### src/rtl/rope_contact_mux.sv
`default_nettype none
// ============================================================================
// Module   : rope_contact_mux
// Brief    : Final pixel colour mux plus player/rope overlap detection with a
//            per-frame debounced grab/release state machine.
// Revision : 1.0 - initial release
// ============================================================================
module rope_contact_mux #(
    parameter int GRAB_FRAMES    = 2,
    parameter int RELEASE_FRAMES = 3
) (
    input  logic        clk,
    input  logic        resetN,
    input  logic        startOfFrame,
    input  logic [10:0] pixelX,
    input  logic [10:0] pixelY,
    input  logic        playerDR,
    input  logic [7:0]  playerRGB,
    input  logic        ropeDR,
    input  logic [7:0]  ropeRGB,
    input  logic [7:0]  bgRGB,
    output logic [7:0]  RGBout,
    output logic        collision,
    output logic [10:0] contactX,
    output logic [10:0] contactY,
    output logic        onRope,
    output logic        grabPulse,
    output logic        releasePulse
);

    localparam logic [3:0] C_GRAB_CNT    = 4'(GRAB_FRAMES);
    localparam logic [3:0] C_RELEASE_CNT = 4'(RELEASE_FRAMES);

    generate
        if (GRAB_FRAMES < 1 || GRAB_FRAMES > 15) begin : g_bad_grab
            $error("rope_contact_mux: GRAB_FRAMES must be in 1..15");
        end
        if (RELEASE_FRAMES < 1 || RELEASE_FRAMES > 15) begin : g_bad_release
            $error("rope_contact_mux: RELEASE_FRAMES must be in 1..15");
        end
    endgenerate

    typedef enum logic [0:0] {
        S_FREE = 1'b0,
        S_HOLD = 1'b1
    } state_t;

    logic        w_hit;
    logic        w_first_hit;
    logic        frameHit_q;
    logic        frameHit_d;
    logic [7:0]  RGBout_q;
    logic        collision_q;
    logic [10:0] capX_q;
    logic [10:0] capY_q;
    logic [10:0] contactX_q;
    logic [10:0] contactY_q;
    state_t      state_q;
    logic [3:0]  cnt_q;
    logic        onRope_q;
    logic        grabPulse_q;
    logic        releasePulse_q;

    // A hit on the startOfFrame cycle opens the new frame, so it is always a first hit.
    assign w_hit       = playerDR & ropeDR;
    assign w_first_hit = w_hit & (~frameHit_q | startOfFrame);
    assign frameHit_d  = startOfFrame ? w_hit : (frameHit_q | w_hit);

    always_ff @(posedge clk or negedge resetN) begin
        if (!resetN) begin
            RGBout_q    <= 8'h00;
            collision_q <= 1'b0;
            frameHit_q  <= 1'b0;
            capX_q      <= 11'd0;
            capY_q      <= 11'd0;
            contactX_q  <= 11'd0;
            contactY_q  <= 11'd0;
        end else begin
            RGBout_q    <= playerDR ? playerRGB : (ropeDR ? ropeRGB : bgRGB);
            collision_q <= w_first_hit;
            frameHit_q  <= frameHit_d;
            if (w_first_hit) begin
                capX_q <= pixelX;
                capY_q <= pixelY;
            end
            // Old capture is published before a coincident first hit overwrites it.
            if (startOfFrame && frameHit_q) begin
                contactX_q <= capX_q;
                contactY_q <= capY_q;
            end
        end
    end

    always_ff @(posedge clk or negedge resetN) begin
        if (!resetN) begin
            state_q        <= S_FREE;
            cnt_q          <= 4'd0;
            onRope_q       <= 1'b0;
            grabPulse_q    <= 1'b0;
            releasePulse_q <= 1'b0;
        end else begin
            grabPulse_q    <= 1'b0;
            releasePulse_q <= 1'b0;
            if (startOfFrame) begin
                if (state_q == S_FREE) begin
                    if (frameHit_q) begin
                        if (cnt_q + 4'd1 == C_GRAB_CNT) begin
                            state_q     <= S_HOLD;
                            cnt_q       <= 4'd0;
                            onRope_q    <= 1'b1;
                            grabPulse_q <= 1'b1;
                        end else begin
                            cnt_q <= cnt_q + 4'd1;
                        end
                    end else begin
                        cnt_q <= 4'd0;
                    end
                end else begin
                    if (!frameHit_q) begin
                        if (cnt_q + 4'd1 == C_RELEASE_CNT) begin
                            state_q        <= S_FREE;
                            cnt_q          <= 4'd0;
                            onRope_q       <= 1'b0;
                            releasePulse_q <= 1'b1;
                        end else begin
                            cnt_q <= cnt_q + 4'd1;
                        end
                    end else begin
                        cnt_q <= 4'd0;
                    end
                end
            end
        end
    end

    assign RGBout       = RGBout_q;
    assign collision    = collision_q;
    assign contactX     = contactX_q;
    assign contactY     = contactY_q;
    assign onRope       = onRope_q;
    assign grabPulse    = grabPulse_q;
    assign releasePulse = releasePulse_q;

endmodule
`default_nettype wire
### config.mk
export PLATFORM = ihp-sg13g2
export DESIGN_NAME = rope_contact_mux
export DESIGN_NICKNAME = d
export VERILOG_FILES = /design/src/rtl/rope_contact_mux.sv
export SDC_FILE = /design/constraint.sdc
export NUM_CORES = 1
export LEC_CHECK = 0
export ABC_AREA = 1
export BUFFER_PORTS_ARGS = -buffer_cell sg13g2_buf_1
export CORE_UTILIZATION = 55
export CTS_CLUSTER_DIAMETER = 80
export DETAILED_ROUTE_END_ITERATION = 10
export PLACE_DENSITY = 0.86
export SKIP_CTS_REPAIR_TIMING = 1
export SLEW_MARGIN = 0
export SYNTH_ARGS = -nofsm -noshare
export SYNTH_HDL_FRONTEND = slang
export SYNTH_SLANG_ARGS = --single-unit
### constraint.sdc
create_clock -name clk -period 1.7 [get_ports clk]
set_input_delay 0.34 -clock clk [delete_from_list [all_inputs] [get_ports clk]]
set_output_delay 0.34 -clock clk [all_outputs]
set_load 0.05 [all_outputs]
* After elaboration in Yosys (flattened, before gate mapping) *
Index checks and enable logic that the tools add are counted.

word-level totals
  input port bits = 51
  flip-flop bits (word level) = 62

cells by class
  muxes and demuxes = 24
  reduce and logical (&&, ||, !) cells = 5
  add/sub/neg operators = 1
  bitwise operators = 5
  equal/unequal tests = 3

operators with widths
  cell                 number
  $mux 4               5
  $mux 1               17
  $mux 8               2
  $eq 4x2->1 const B   2
  $reduce_bool 2->1    3
  $reduce_and 5->1     1
  $add 4x1->4 const B  1
  $and 1x1->1          2
  $ne 2x2->1 const B   1
  $or 1x1->1           2
  $logic_and 1x1->1    1
  $not 1->1            1

* Logic depth before layout (Yosys ltp) *
Gate-level depths: netlist (run 1).

  word-level depth = 6
  depth in mapped cells = 6
  mapped depth without buffers = 6

* Worst setup path before layout (run 1) *
Ideal clock, no wire load.

  path type = input -> register
  from = input ropeDR
  to = register capY_q[1]
  path slack = 712 ps
  stages on the path = 5
  arrival time = 866 ps
  setup time = 122 ps
  data required time = 1578 ps
  buffers on the path = 2
  cells stage by stage = buf_4 > nand2_2 > a21oi_2 > buf_8 > mux2_1

on the way
  longest elaborated chain between the ends = 2

ends and longest elaborated chain
  element                 RTL line  source
  start: declaration      19        input logic ropeDR,
  $and 1x1->1             65        assign w_hit = playerDR & ropeDR;
  $and 1x1->1             66        assign w_first_hit = w_hit & (~frameHit_q | startOfFrame);
  end signal: assignment  84        capY_q <= pixelY;
  end: declaration        55        logic [10:0] capY_q;

Every way passes these cells.
A chain may end at the register's enable or synchronous reset.

* Worst setup path in the final report (run 1) *
  from = register contactX_q[1] (netlist: contactX[1])
  to = output contactX[1]

RTL lines
  element                   RTL line  source
  start: declaration        56        logic [10:0] contactX_q;
  start signal: assignment  88        contactX_q <= capX_q;
  end: declaration          24        output logic [10:0] contactX,

No word-level cell between the ends.

==> results of run 1 <==
-- synthesized netlist by cell type (all sizes together) --
library cell	instances
inv	35
a22oi	9
xnor2	2
nand2	55
nand4	2
nand3	4
mux2	8
nor2	2
nor4	1
or3	1
o21ai	43
buf	12
a21oi	10
dfrbpq	62
-- per-stage QoR --
step           std cells  setup WS [ps]  area (um^2)  hold slack (ps)  total power, mW
2_1_floorplan        246            712         4630              281             2.94
3_3_place_gp         344            499         5290              276             3.13
3_5_place_dp         344            428         5290              279             3.15
4_1_cts              363            590         5690              159             4.26
5_1_grt              363            562         5690              148             4.40
6_report             363            608         5690              173             4.24
-- registers in the layout, indices dropped and copies added (netlist names) --
| register | count |
|---|---|
| collision | 1 |
| capY_q | 11 |
| onRope | 1 |
| contactX | 11 |
| RGBout | 8 |
| contactY | 11 |
| cnt_q | 4 |
| grabPulse | 1 |
| state_q | 1 |
| capX_q | 11 |
| releasePulse | 1 |
| frameHit_q | 1 |
-- worst register-to-register path, delay by kind of cell (launching register included) --
family,cells,stage delay (ps)
buffers and inverters,2,320
and+or+nand+nor,1,70
DFF,1,220
AOI/OAI and AO/OA,2,220
-- final cells by class --
type | count | area, um^2
flip-flops and latches | 62 | 3040
fillers | 362 | 2240
multi-input cells | 137 | 1260
repair buffers | 110 | 800
clock buffers | 17 | 392
inverters | 35 | 191
clock inverters | 2 | 10.9
-- how the worst max path moves through the flow --
stage,cells past startpoint,end,from
2_1_floorplan,5,capY_q[1],ropeDR
3_3_place_gp,7,capY_q[4],playerDR
3_5_place_dp,7,capY_q[8],playerDR
4_1_cts,1,contactX[2],contactX[2]
5_1_grt,1,contactX[1],contactX[1]
6_report,1,contactX[1],contactX[1]
-- cells by family (layout without fill, tap and decap cells) --
family | count (synthesis) | after routing | synth area share, %
compound gates | 62 | 62 | 12.6
mux | 8 | 8 | 3.14
simple gates | 65 | 65 | 10.9
flops | 62 | 62 | 65.6
xor+xnor | 2 | 2 | 0.627
buf+inv | 47 | 164 | 7.13
-- routing by layer --
| layer | vias up | routed length, um | track usage (%) |
|---|---|---|---|
| Metal1 | 1086 | - | - |
| Metal5 | - | 0 | 0 |
| Metal4 | 0 | 100 | 0 |
| Metal2 | 864 | 4830 | 21.0 |
| Metal3 | 40 | 3740 | 12.0 |
-- where the power goes --
part           internal, mW  switching, mW
Sequential             2.34         0.0903
Combinational         0.197          0.515
Clock                 0.711          0.388
-- cells in the final DEF, fill, tap and decap left out --
cell / count
sg13g2_buf_1: 109
sg13g2_dfrbpq_1: 62
sg13g2_nand2_1: 53
sg13g2_o21ai_1: 43
sg13g2_inv_1: 37
sg13g2_buf_8: 16
sg13g2_a21oi_1: 9
sg13g2_a22oi_1: 9
sg13g2_mux2_1: 8
sg13g2_nand3_1: 4
sg13g2_nand2_2: 2
sg13g2_nand4_1: 2
sg13g2_nor2_1: 2
sg13g2_xnor2_1: 2
sg13g2_a21oi_2: 1
sg13g2_or3_1: 1
sg13g2_nor4_1: 1
sg13g2_buf_4: 1
sg13g2_buf_2: 1
==> results by group, run 1 <==
Critical path
  • Number of cells on the worst reg-to-reg path: 5
  • Sequence of cells on the critical path: buf_1
  • Critical Path AT: 750 ps
  • Critical path peak fanout: 2
  • Path type of the worst setup path: flip-flop to primary output
  • Slack of the worst reg-to-reg path: 740 ps
  • Count of buffer and inverter cells on the critical path: 1
  • Data required time at the worst endpoint: about 1400 ps
  • Stage delay of the slowest cell on the critical path: 220 ps
  • Startpoint Class: flip-flop
  • Capture instance of the worst register-to-register path: capY_q[4]
  • Start of the worst register-to-register path: frameHit_q
  • Crit-path leading delay family: buffers and inverters
  • Kind of end point of the critical path: primary output
  • Cell with the biggest individual delay on the critical path: sg13g2_buf_1

Logic synthesis
  • Synthesized flop and latch total: 62
  • Area of the mapped netlist: 0.00463 mm^2
  • Distinct cell type count after synthesis: 19
  • Number of instances in the synthesized netlist: 246
  • Post-synth top area share: roughly two thirds
  • Share of the yosys chip area belonging to registers: 65.6%
  • Library cell with the largest summed area after synthesis: sg13g2_dfrbpq_1
  • Post-Synthesis Net Count: 297
  • Synth Area per Inst: 18.8 um^2
  • Synth Warn #: 1
  • Largest cells by area after synthesis: sg13g2_dfrbpq_1 (66%), sg13g2_o21ai_1 (8.4%), sg13g2_nand2_1 (8.3%)

Power
  • Max IR drop VDD: 8.36 mV
  • Power density over the cells: about 740 mW/mm^2
  • Standby leakage power: 176 nW

Global route
  • Wire length of the first global-routing pass: about 14 mm
  • Global route total overflow: 0
  • GRT Total Usage: 7.96%
  • Initial antenna violation count: 0
  • Vias in the first global route: just over 2000
  • Maximum number of pins on one net before global-route repair: 17

Drt
  • DRC violations left: 0
  • Wire length reported by the detailed router: 8.67 mm
  • Vias: 1990
  • Detail Route Antenna Nets: 0
  • First-pass detailed-route iteration total: 4
  • Wirelength per Cell: 23.9 um
  • Via density per instance: 5.48
  • Violation count after the first detailed-route iteration: slightly below 80

Die
  • I/O pin total: 85
  • Area of the core region: 0.00793 mm^2
  • FP Rows: 23
  • Die Span Y: 127 um
  • Die area: 0.0161 mm^2
  • Number of well taps: 0
  • Starting density of the core: around three fifths
  • Die Width: between 100 and 150 um

Clock network
  • Root buffer selected by CTS: sg13g2_buf_4
  • Reg clk slew, reported paths: 30 ps
  • Worst-skew pair later-pin latency: around 330 ps
  • Sink Count: 62
  • CTS tree: done
  • Clock buffer depth: 2
  • Number of CTS-inserted buffers: 17
  • Number of H-tree branching levels: 4

Finish
  • Layout cell share with drive strength beyond 1: 5.79%
  • Layout Area Growth over Synthesis: 23.0%
  • Final Util: 71.8%
  • # nets final: just over 400
  • Antenna diode count: 0

Timing
  • Fin crit share: approximately 64%
  • Setup TNS after final layout: 0 ps
  • Tightest slew margin relative to the limit: approximately 90%
  • Final number of setup-violating endpoints: 0
  • Fmax: 0.916 GHz
  • Clock period minus worst slack: 1090 ps
  • RSZ-0062 raised after global routing: false
  • Actual slew at the worst max-slew pin: around 240 ps
  • Number of max-fanout violations in the final report: 1
  • Final hold vios: 0
  • Setup clock skew after layout: 3.29 ps
  • Number of max-slew violations in the final report: 0

Placement
  • Count of buffers from port buffering: 84
  • Routability-driven placement congestion ratio: 0.603
  • Detailed Place HPWL: ~7 mm

Min path
  • Hold Crit Class: input pin to flip-flop
  • Hold EP: capY_q[7]
  • Worst hold path stage count: 3
  • Hold Crit Start: pixelY[7]

Run
  • Max Cap Violations: 0

Outcome
  • Failing checks: fanout limit
  • Status: finished, violations left
(Power assumes the default switching activity.)
==> inputs of run 2 (changes only) <==
--- a/config.mk
+++ b/config.mk
@@ -7,10 +7,10 @@
 export LEC_CHECK = 0
 export ABC_AREA = 1
 export BUFFER_PORTS_ARGS = -buffer_cell sg13g2_buf_1
-export CORE_UTILIZATION = 55
+export CORE_UTILIZATION = 51
 export CTS_CLUSTER_DIAMETER = 80
 export DETAILED_ROUTE_END_ITERATION = 10
-export PLACE_DENSITY = 0.86
+export PLACE_DENSITY = 0.81
 export SKIP_CTS_REPAIR_TIMING = 1
 export SLEW_MARGIN = 0
 export SYNTH_ARGS = -nofsm -noshare
==> constraint.sdc (replaced) <==
create_clock -name clk -period 1.1 [get_ports clk]
set_input_delay 0.22 -clock clk [delete_from_list [all_inputs] [get_ports clk]]
set_output_delay 0.22 -clock clk [all_outputs]
set_load 0.05 [all_outputs]
==> run 2 against run 1 <==
Against the previous run:
- the run still ends with fanout limit unresolved
- hold slack lost 120 ps
- global-route usage shrank 0.62 points
- critical path depth is the same
- non-clock buffer count grew 5
- worst setup slack lost 470 ps
- combinational power grew 56%
- sequential cell count is the same
- first-iteration DRC count shrank 13%
- via count shrank 1.9%
==> results by group, run 2 (synthesized netlist as in run 1, its figures left out) <==
Timing
  • Worst slack on hold paths: 52.0 ps (-121 ps)
  • Final hold vios: 0 (unchanged)
  • Tightest slew margin relative to the limit: 90.3% (-0.18 points)
  • Actual slew at the worst max-slew pin: 243 ps (+4.60 ps)
  • Worst setup slack after layout: 140 ps (-468 ps)
  • RSZ-0062 raised after global routing: false
  • Final number of setup-violating endpoints: 0 (unchanged)
  • Fin crit share: 87.3%
  • Setup clock skew after layout: 3.40 ps (+0.110 ps)
  • Number of max-fanout violations in the final report: 1 (unchanged)
  • Fmax: roughly 1.0 GHz
  • Number of max-slew violations in the final report: 0 (unchanged)
  • Setup TNS after final layout: 0 ps (unchanged)
  • Clock period minus worst slack: 960 ps

Critical path
  • Critical Path AT: 740 ps (about the same)
  • Stage delay of the slowest cell on the critical path: 230 ps (about the same)
  • Data required time at the worst endpoint: 880 ps (-480 ps)
  • Startpoint Class: flip-flop
  • Critical path peak fanout: 2 (unchanged)
  • Path type of the worst setup path: flip-flop to primary output
  • Kind of end point of the critical path: primary output
  • Crit-path leading delay family: buffers and inverters
  • Cell with the biggest individual delay on the critical path: sg13g2_buf_1
  • Sequence of cells on the critical path: buf_1
  • Count of buffer and inverter cells on the critical path: 1 (unchanged)

Die
  • Number of well taps: 0 (unchanged)
  • FP Rows: 24 (+4.3%)
  • Area of the core region: 0.00858 mm^2 (+8.2%)
  • Die Span Y: 130 um (+2.8%)
  • Die Width: 130 um (+2.8%)
  • I/O pin total: 85 (unchanged)
  • Starting density of the core: 54.0% (-4.4 points)
  • Die area: 0.0170 mm^2 (+5.6%)

Power
  • Net load switching power: 1.52 mW (+53%)
  • Max IR drop VDD: 9.49 mV (+14%)
  • Power density over the cells: 1130 mW/mm^2 (+52%)
  • Part of the total power dissipated in combinational logic: 16.9% (about the same)
  • Internal power: 5.03 mW (+55%)
  • Share of total power in the clock network: 25.8% (about the same)
  • Standby leakage power: 213 nW (+21%)
  • Sequential power share: 57.3% (about the same)
  • Post-layout power: 6.55 mW (+55%)
  • Fraction of power spent switching nets: 23.3% (-0.18 points)

Outcome
  • Failing checks: fanout limit
  • Status: finished, violations left

Finish
  • Layout Area Growth over Synthesis: 24.9%
  • Most used cells in the layout excluding fill and tap cells: sg13g2_buf_1 (106), sg13g2_dfrbpq_1 (62), sg13g2_nand2_1 (53)
  • # nets final: 419 (+1.2%)
  • Leading cell type in the layout, fill and taps excluded: sg13g2_buf_1
  • Fin cells: 368 (+1.4%)
  • Antenna diode count: 0 (unchanged)
  • Layout cell share with drive strength beyond 1: 7.88% (+2.1 points)

Placement
  • Pre-CTS worst setup slack: 81.8 ps (-346 ps)
  • Count of buffers from port buffering: 84 (unchanged)
  • Detailed Place HPWL: 6.91 mm (+0.26%)
  • DP Cell Count: 349 (+1.5%)
  • Routability-driven placement congestion ratio: 0.585 (-3.0%)

Drt
  • Wire length reported by the detailed router: 8.51 mm (-1.8%)
  • First-pass detailed-route iteration total: 4 (unchanged)
  • Via density per instance: 5.31 (-3.2%)
  • Violation count after the first detailed-route iteration: 68 (-13%)
  • Wirelength per Cell: 23.1 um (-3.1%)
  • Vias: 1953 (-1.9%)
  • DRC violations left: 0 (unchanged)
  • Detail Route Antenna Nets: 0 (unchanged)

Clock network
  • Number of H-tree branching levels: 4 (unchanged)
  • Reg clk slew, reported paths: 30 ps (about the same)
  • Sink Count: 62 (unchanged)
  • Number of CTS-inserted buffers: 17 (unchanged)
  • CTS tree: done
  • Worst-skew pair later-pin latency: 330 ps (about the same)
  • Clock buffer depth: 2 (unchanged)
  • Root buffer selected by CTS: sg13g2_buf_4

Global route
  • Wire length of the first global-routing pass: 13.7 mm (+1.1%)
  • Global route total overflow: 0 (unchanged)
  • Maximum number of pins on one net before global-route repair: 17 (unchanged)
  • GRT Total Usage: 7.33% (-0.62 points)
  • Vias in the first global route: 2076 (+2.7%)
  • Initial antenna violation count: 0 (unchanged)

Min path
  • Hold Crit Class: input pin to flip-flop

Run
  • Max Cap Violations: 0 (unchanged)
## run 2: changes by cell type in the layout (fill, tap and decap cells not counted), sizes merged
cell and change:
buf +5
## run 2: area by class of cell
class | instances | area, um^2
multi-input combinational | 137 | 1260
inverter | 35 | 191
timing repair buffer | 115 | 891
clock inverter | 2 | 10.9
fill | 410 | 2800
clock buffer | 17 | 392
sequential | 62 | 3040
## run 2: power groups by stage
stage | clock (mW) | combinational (mW) | sequential, mW
floorplan | 0 | 0.385 | 4.16
global placement | 0 | 1.09 | 3.76
detailed placement | 0 | 1.12 | 3.78
CTS | 1.72 | 1.12 | 3.76
global route | 1.82 | 1.20 | 3.79
finish | 1.69 | 1.11 | 3.76
## run 2: path summary, 6_finish.rpt
path | start | end | slack, ps | cells after the start
min | pixelX[10] | capX_q[10] | 50 | 3
max reg2reg | frameHit_q | contactX[0] | 240 | 5
max in group asynchronous | resetN | RGBout[6] | 570 | 3
max | contactX[2] | contactX[2] | 140 | 1
min in group asynchronous | resetN | cnt_q[1] | 230 | 2
min reg2reg | contactY[5] | contactY[5] | 290 | 2
## run 2: stage by stage
step,instance area [um^2],utilization (%)
2_1_floorplan,4630,-
3_3_place_gp,5380,62.7
3_5_place_dp,5380,62.7
4_1_cts,5780,67.4
5_1_grt,5780,67.4
6_report,5780,67.4
## run 2: per-layer routing
layer   wire length [um]  track usage, %
Metal5                 0               0
Metal3              3670            11.3
Metal2              4720            19.0
Metal4               122               0
==> inputs of run 3 (changes only) <==
--- a/config.mk
+++ b/config.mk
@@ -10,6 +10,7 @@
 export CORE_UTILIZATION = 51
 export CTS_CLUSTER_DIAMETER = 80
 export DETAILED_ROUTE_END_ITERATION = 10
+export GPL_TIMING_DRIVEN = 0
 export PLACE_DENSITY = 0.81
 export SKIP_CTS_REPAIR_TIMING = 1
 export SLEW_MARGIN = 0
==> run 3 against run 2 <==
Against the previous run:
- the run still ends with fanout limit unresolved
- final cell count is the same
- combinational power is essentially flat
- worst setup slack lost 33 ps
- core utilization is essentially flat
- register-to-register slack lost 130 ps
- hold slack lost 18 ps
- fmax shrank 3.3%
- clock skew is essentially flat
- global-route usage grew 0.31 points
- first-iteration DRC count grew 34%
- critical endpoint is now capX_q[5]
- sequential power is essentially flat
==> results by group, run 3 (synthesized netlist as in run 1, its figures left out) <==
Drt
  • Violation count after the first detailed-route iteration: 91 (+34%)
  • Wirelength per Cell: 24.2 um (+4.5%)
  • Wire length reported by the detailed router: 8.90 mm (+4.5%)
  • Via density per instance: 5.51 (+3.8%)
  • Detail Route Antenna Nets: 0 (unchanged)
  • DRC violations left: 0 (unchanged)
  • Vias: 2027 (+3.8%)
  • First-pass detailed-route iteration total: 4 (unchanged)

Power
  • Power density over the cells: 1130 mW/mm^2 (about the same)
  • Standby leakage power: 212 nW (-0.58%)
  • Share of total power in the clock network: 25.8% (about the same)
  • Net load switching power: 1.53 mW (+0.39%)
  • Sequential power share: 57.1% (-0.2 points)
  • Max IR drop VDD: 12.5 mV (+32%)
  • Fraction of power spent switching nets: 23.3% (+0.080 points)
  • Part of the total power dissipated in combinational logic: 17.1% (+0.2 points)
  • Internal power: 5.02 mW (about the same)

Timing
  • Number of max-fanout violations in the final report: 1 (unchanged)
  • Actual slew at the worst max-slew pin: 238 ps (-4.57 ps)
  • Setup clock skew after layout: 3.61 ps (+0.215 ps)
  • Final hold vios: 0 (unchanged)
  • Worst slack on hold paths: 34.5 ps (-17.5 ps)
  • Tightest slew margin relative to the limit: 90.5% (+0.18 points)
  • Worst setup slack after layout: 107 ps (-33.2 ps)
  • Number of max-slew violations in the final report: 0 (unchanged)
  • Fmax: 1.01 GHz (-3.3%)
  • Fin crit share: 90.3% (+3.0 points)
  • RSZ-0062 raised after global routing: false
  • Final number of setup-violating endpoints: 0 (unchanged)
  • Clock period minus worst slack: 993 ps (+33.2 ps)

Finish
  • Leading cell type in the layout, fill and taps excluded: sg13g2_buf_1
  • Fin cells: 368 (unchanged)
  • Layout cell share with drive strength beyond 1: 7.61% (-0.27 points)
  • # nets final: 419 (unchanged)
  • Filler Cell Count: 406 (-0.98%)
  • Layout Area Growth over Synthesis: 24.9% (about the same)
  • Area taken by multi-input logic gates: 0.00126 mm^2 (unchanged)
  • Area occupied by registers: 0.00304 mm^2 (unchanged)
  • Most used cells in the layout excluding fill and tap cells: sg13g2_buf_1 (107), sg13g2_dfrbpq_1 (62), sg13g2_nand2_1 (53)
  • Antenna diode count: 0 (unchanged)

Die
  • Die area: 0.0170 mm^2 (unchanged)
  • FP Rows: 24 (unchanged)
  • Die Width: 130 um (unchanged)
  • Area of the core region: 0.00858 mm^2 (unchanged)
  • Number of well taps: 0 (unchanged)
  • Starting density of the core: 54.0% (unchanged)
  • Die Span Y: 130 um (unchanged)
  • I/O pin total: 85 (unchanged)

Global route
  • Initial antenna violation count: 0 (unchanged)
  • Vias in the first global route: 2158 (+3.9%)
  • Maximum number of pins on one net before global-route repair: 17 (unchanged)
  • GRT Total Usage: 7.64% (+0.31 points)
  • Global route total overflow: 0 (unchanged)
  • Wire length of the first global-routing pass: 14.1 mm (+3.5%)

Critical path
  • Slack of the worst reg-to-reg path: 110 ps (-130 ps)
  • Capture instance of the worst register-to-register path: capX_q[5]
  • Path type of the worst setup path: flip-flop to flip-flop
  • Number of cells on the worst reg-to-reg path: 5 (unchanged)
  • Data required time at the worst endpoint: 1290 ps (+410 ps)
  • Kind of end point of the critical path: flip-flop
  • Critical path peak fanout: 8 (+6)
  • Startpoint Class: flip-flop
  • Start of the worst register-to-register path: frameHit_q
  • Critical Path AT: 1180 ps (+440 ps)

Placement
  • Routability-driven placement congestion ratio: 0.571 (-2.4%)
  • DP Cell Count: 349 (unchanged)
  • Detailed Place HPWL: 7.13 mm (+3.1%)
  • Count of buffers from port buffering: 81 (-3.6%)
  • Pre-CTS worst setup slack: -213 ps (-295 ps)

Outcome
  • Failing checks: fanout limit
  • Status: finished, violations left

Min path
  • Hold Crit Class: input pin to flip-flop
  • Hold Crit Start: startOfFrame
  • Hold EP: state_q
  • Worst hold path stage count: 2 (-1)

Clock network
  • Sink Count: 62 (unchanged)
  • Number of H-tree branching levels: 4 (unchanged)
  • CTS tree: done
  • Worst-skew pair later-pin latency: 320 ps (about the same)
  • Reg clk slew, reported paths: 30 ps (about the same)
  • Number of CTS-inserted buffers: 17 (unchanged)
  • Root buffer selected by CTS: sg13g2_buf_4
  • Clock buffer depth: 2 (unchanged)

Run
  • Max Cap Violations: 0 (unchanged)
==> run 3: layout make-up <==
type	instances	share of cell area [%]
sequential	62	52.5
multi-input combinational	137	21.8
timing repair buffer	103	13.0
clock buffer	17	6.78
inverter	35	3.30
buffer	12	2.42
clock inverter	2	0.188
==> run 3: per-layer routing <==
metal	vias to the layer above	routed length, um	track usage, %
Metal5	-	0	0
Metal4	0	97	0
Metal3	21	3970	12.1
Metal2	904	4830	19.4
Metal1	1102	-	-
==> run 3: worst max-delay path by stage <==
| stage | start | to | slack [ps] | cells after the start |
|---|---|---|---|---|
| after floorplan | ropeDR | capY_q[1] | 230 | 5 |
| after global placement | resetN | capY_q[3] | -830 | 1 |
| after detailed placement | startOfFrame | capX_q[9] | -210 | 8 |
| after CTS | frameHit_q | capX_q[9] | 70 | 5 |
| after global routing | frameHit_q | capX_q[5] | 20 | 5 |
| final | frameHit_q | capX_q[5] | 110 | 5 |
==> run 3: power groups by stage <==
| stage | Clock, mW | Combinational [mW] | Sequential [mW] |
|---|---|---|---|
| 2_1_floorplan | 0 | 0.385 | 4.16 |
| 3_5_place_dp | 0 | 1.12 | 3.77 |
| 6_report | 1.69 | 1.12 | 3.74 |
| 3_3_place_gp | 0 | 1.07 | 3.77 |
| 4_1_cts | 1.73 | 1.13 | 3.75 |
| 5_1_grt | 1.82 | 1.22 | 3.77 |
==> run 3: worst max-delay path: stages (launching register included) <==
cell and delay (ps):
sg13g2_dfrbpq_1 220, sg13g2_a21oi_2 160, sg13g2_buf_2 130, sg13g2_buf_1 190
sg13g2_nand2_1 100, sg13g2_o21ai_1 50
==> run 3: through the flow <==
step	total power [mW]	setup TNS [ps]	area, um^2	utilization [%]
global placement	4.83	-50870	5220	60.8
floorplan	4.54	0	4630	-
global route	6.82	0	5780	67.4
finish	6.55	0	5780	67.4
detailed placement	4.89	-3390	5380	62.7
CTS	6.60	0	5780	67.4
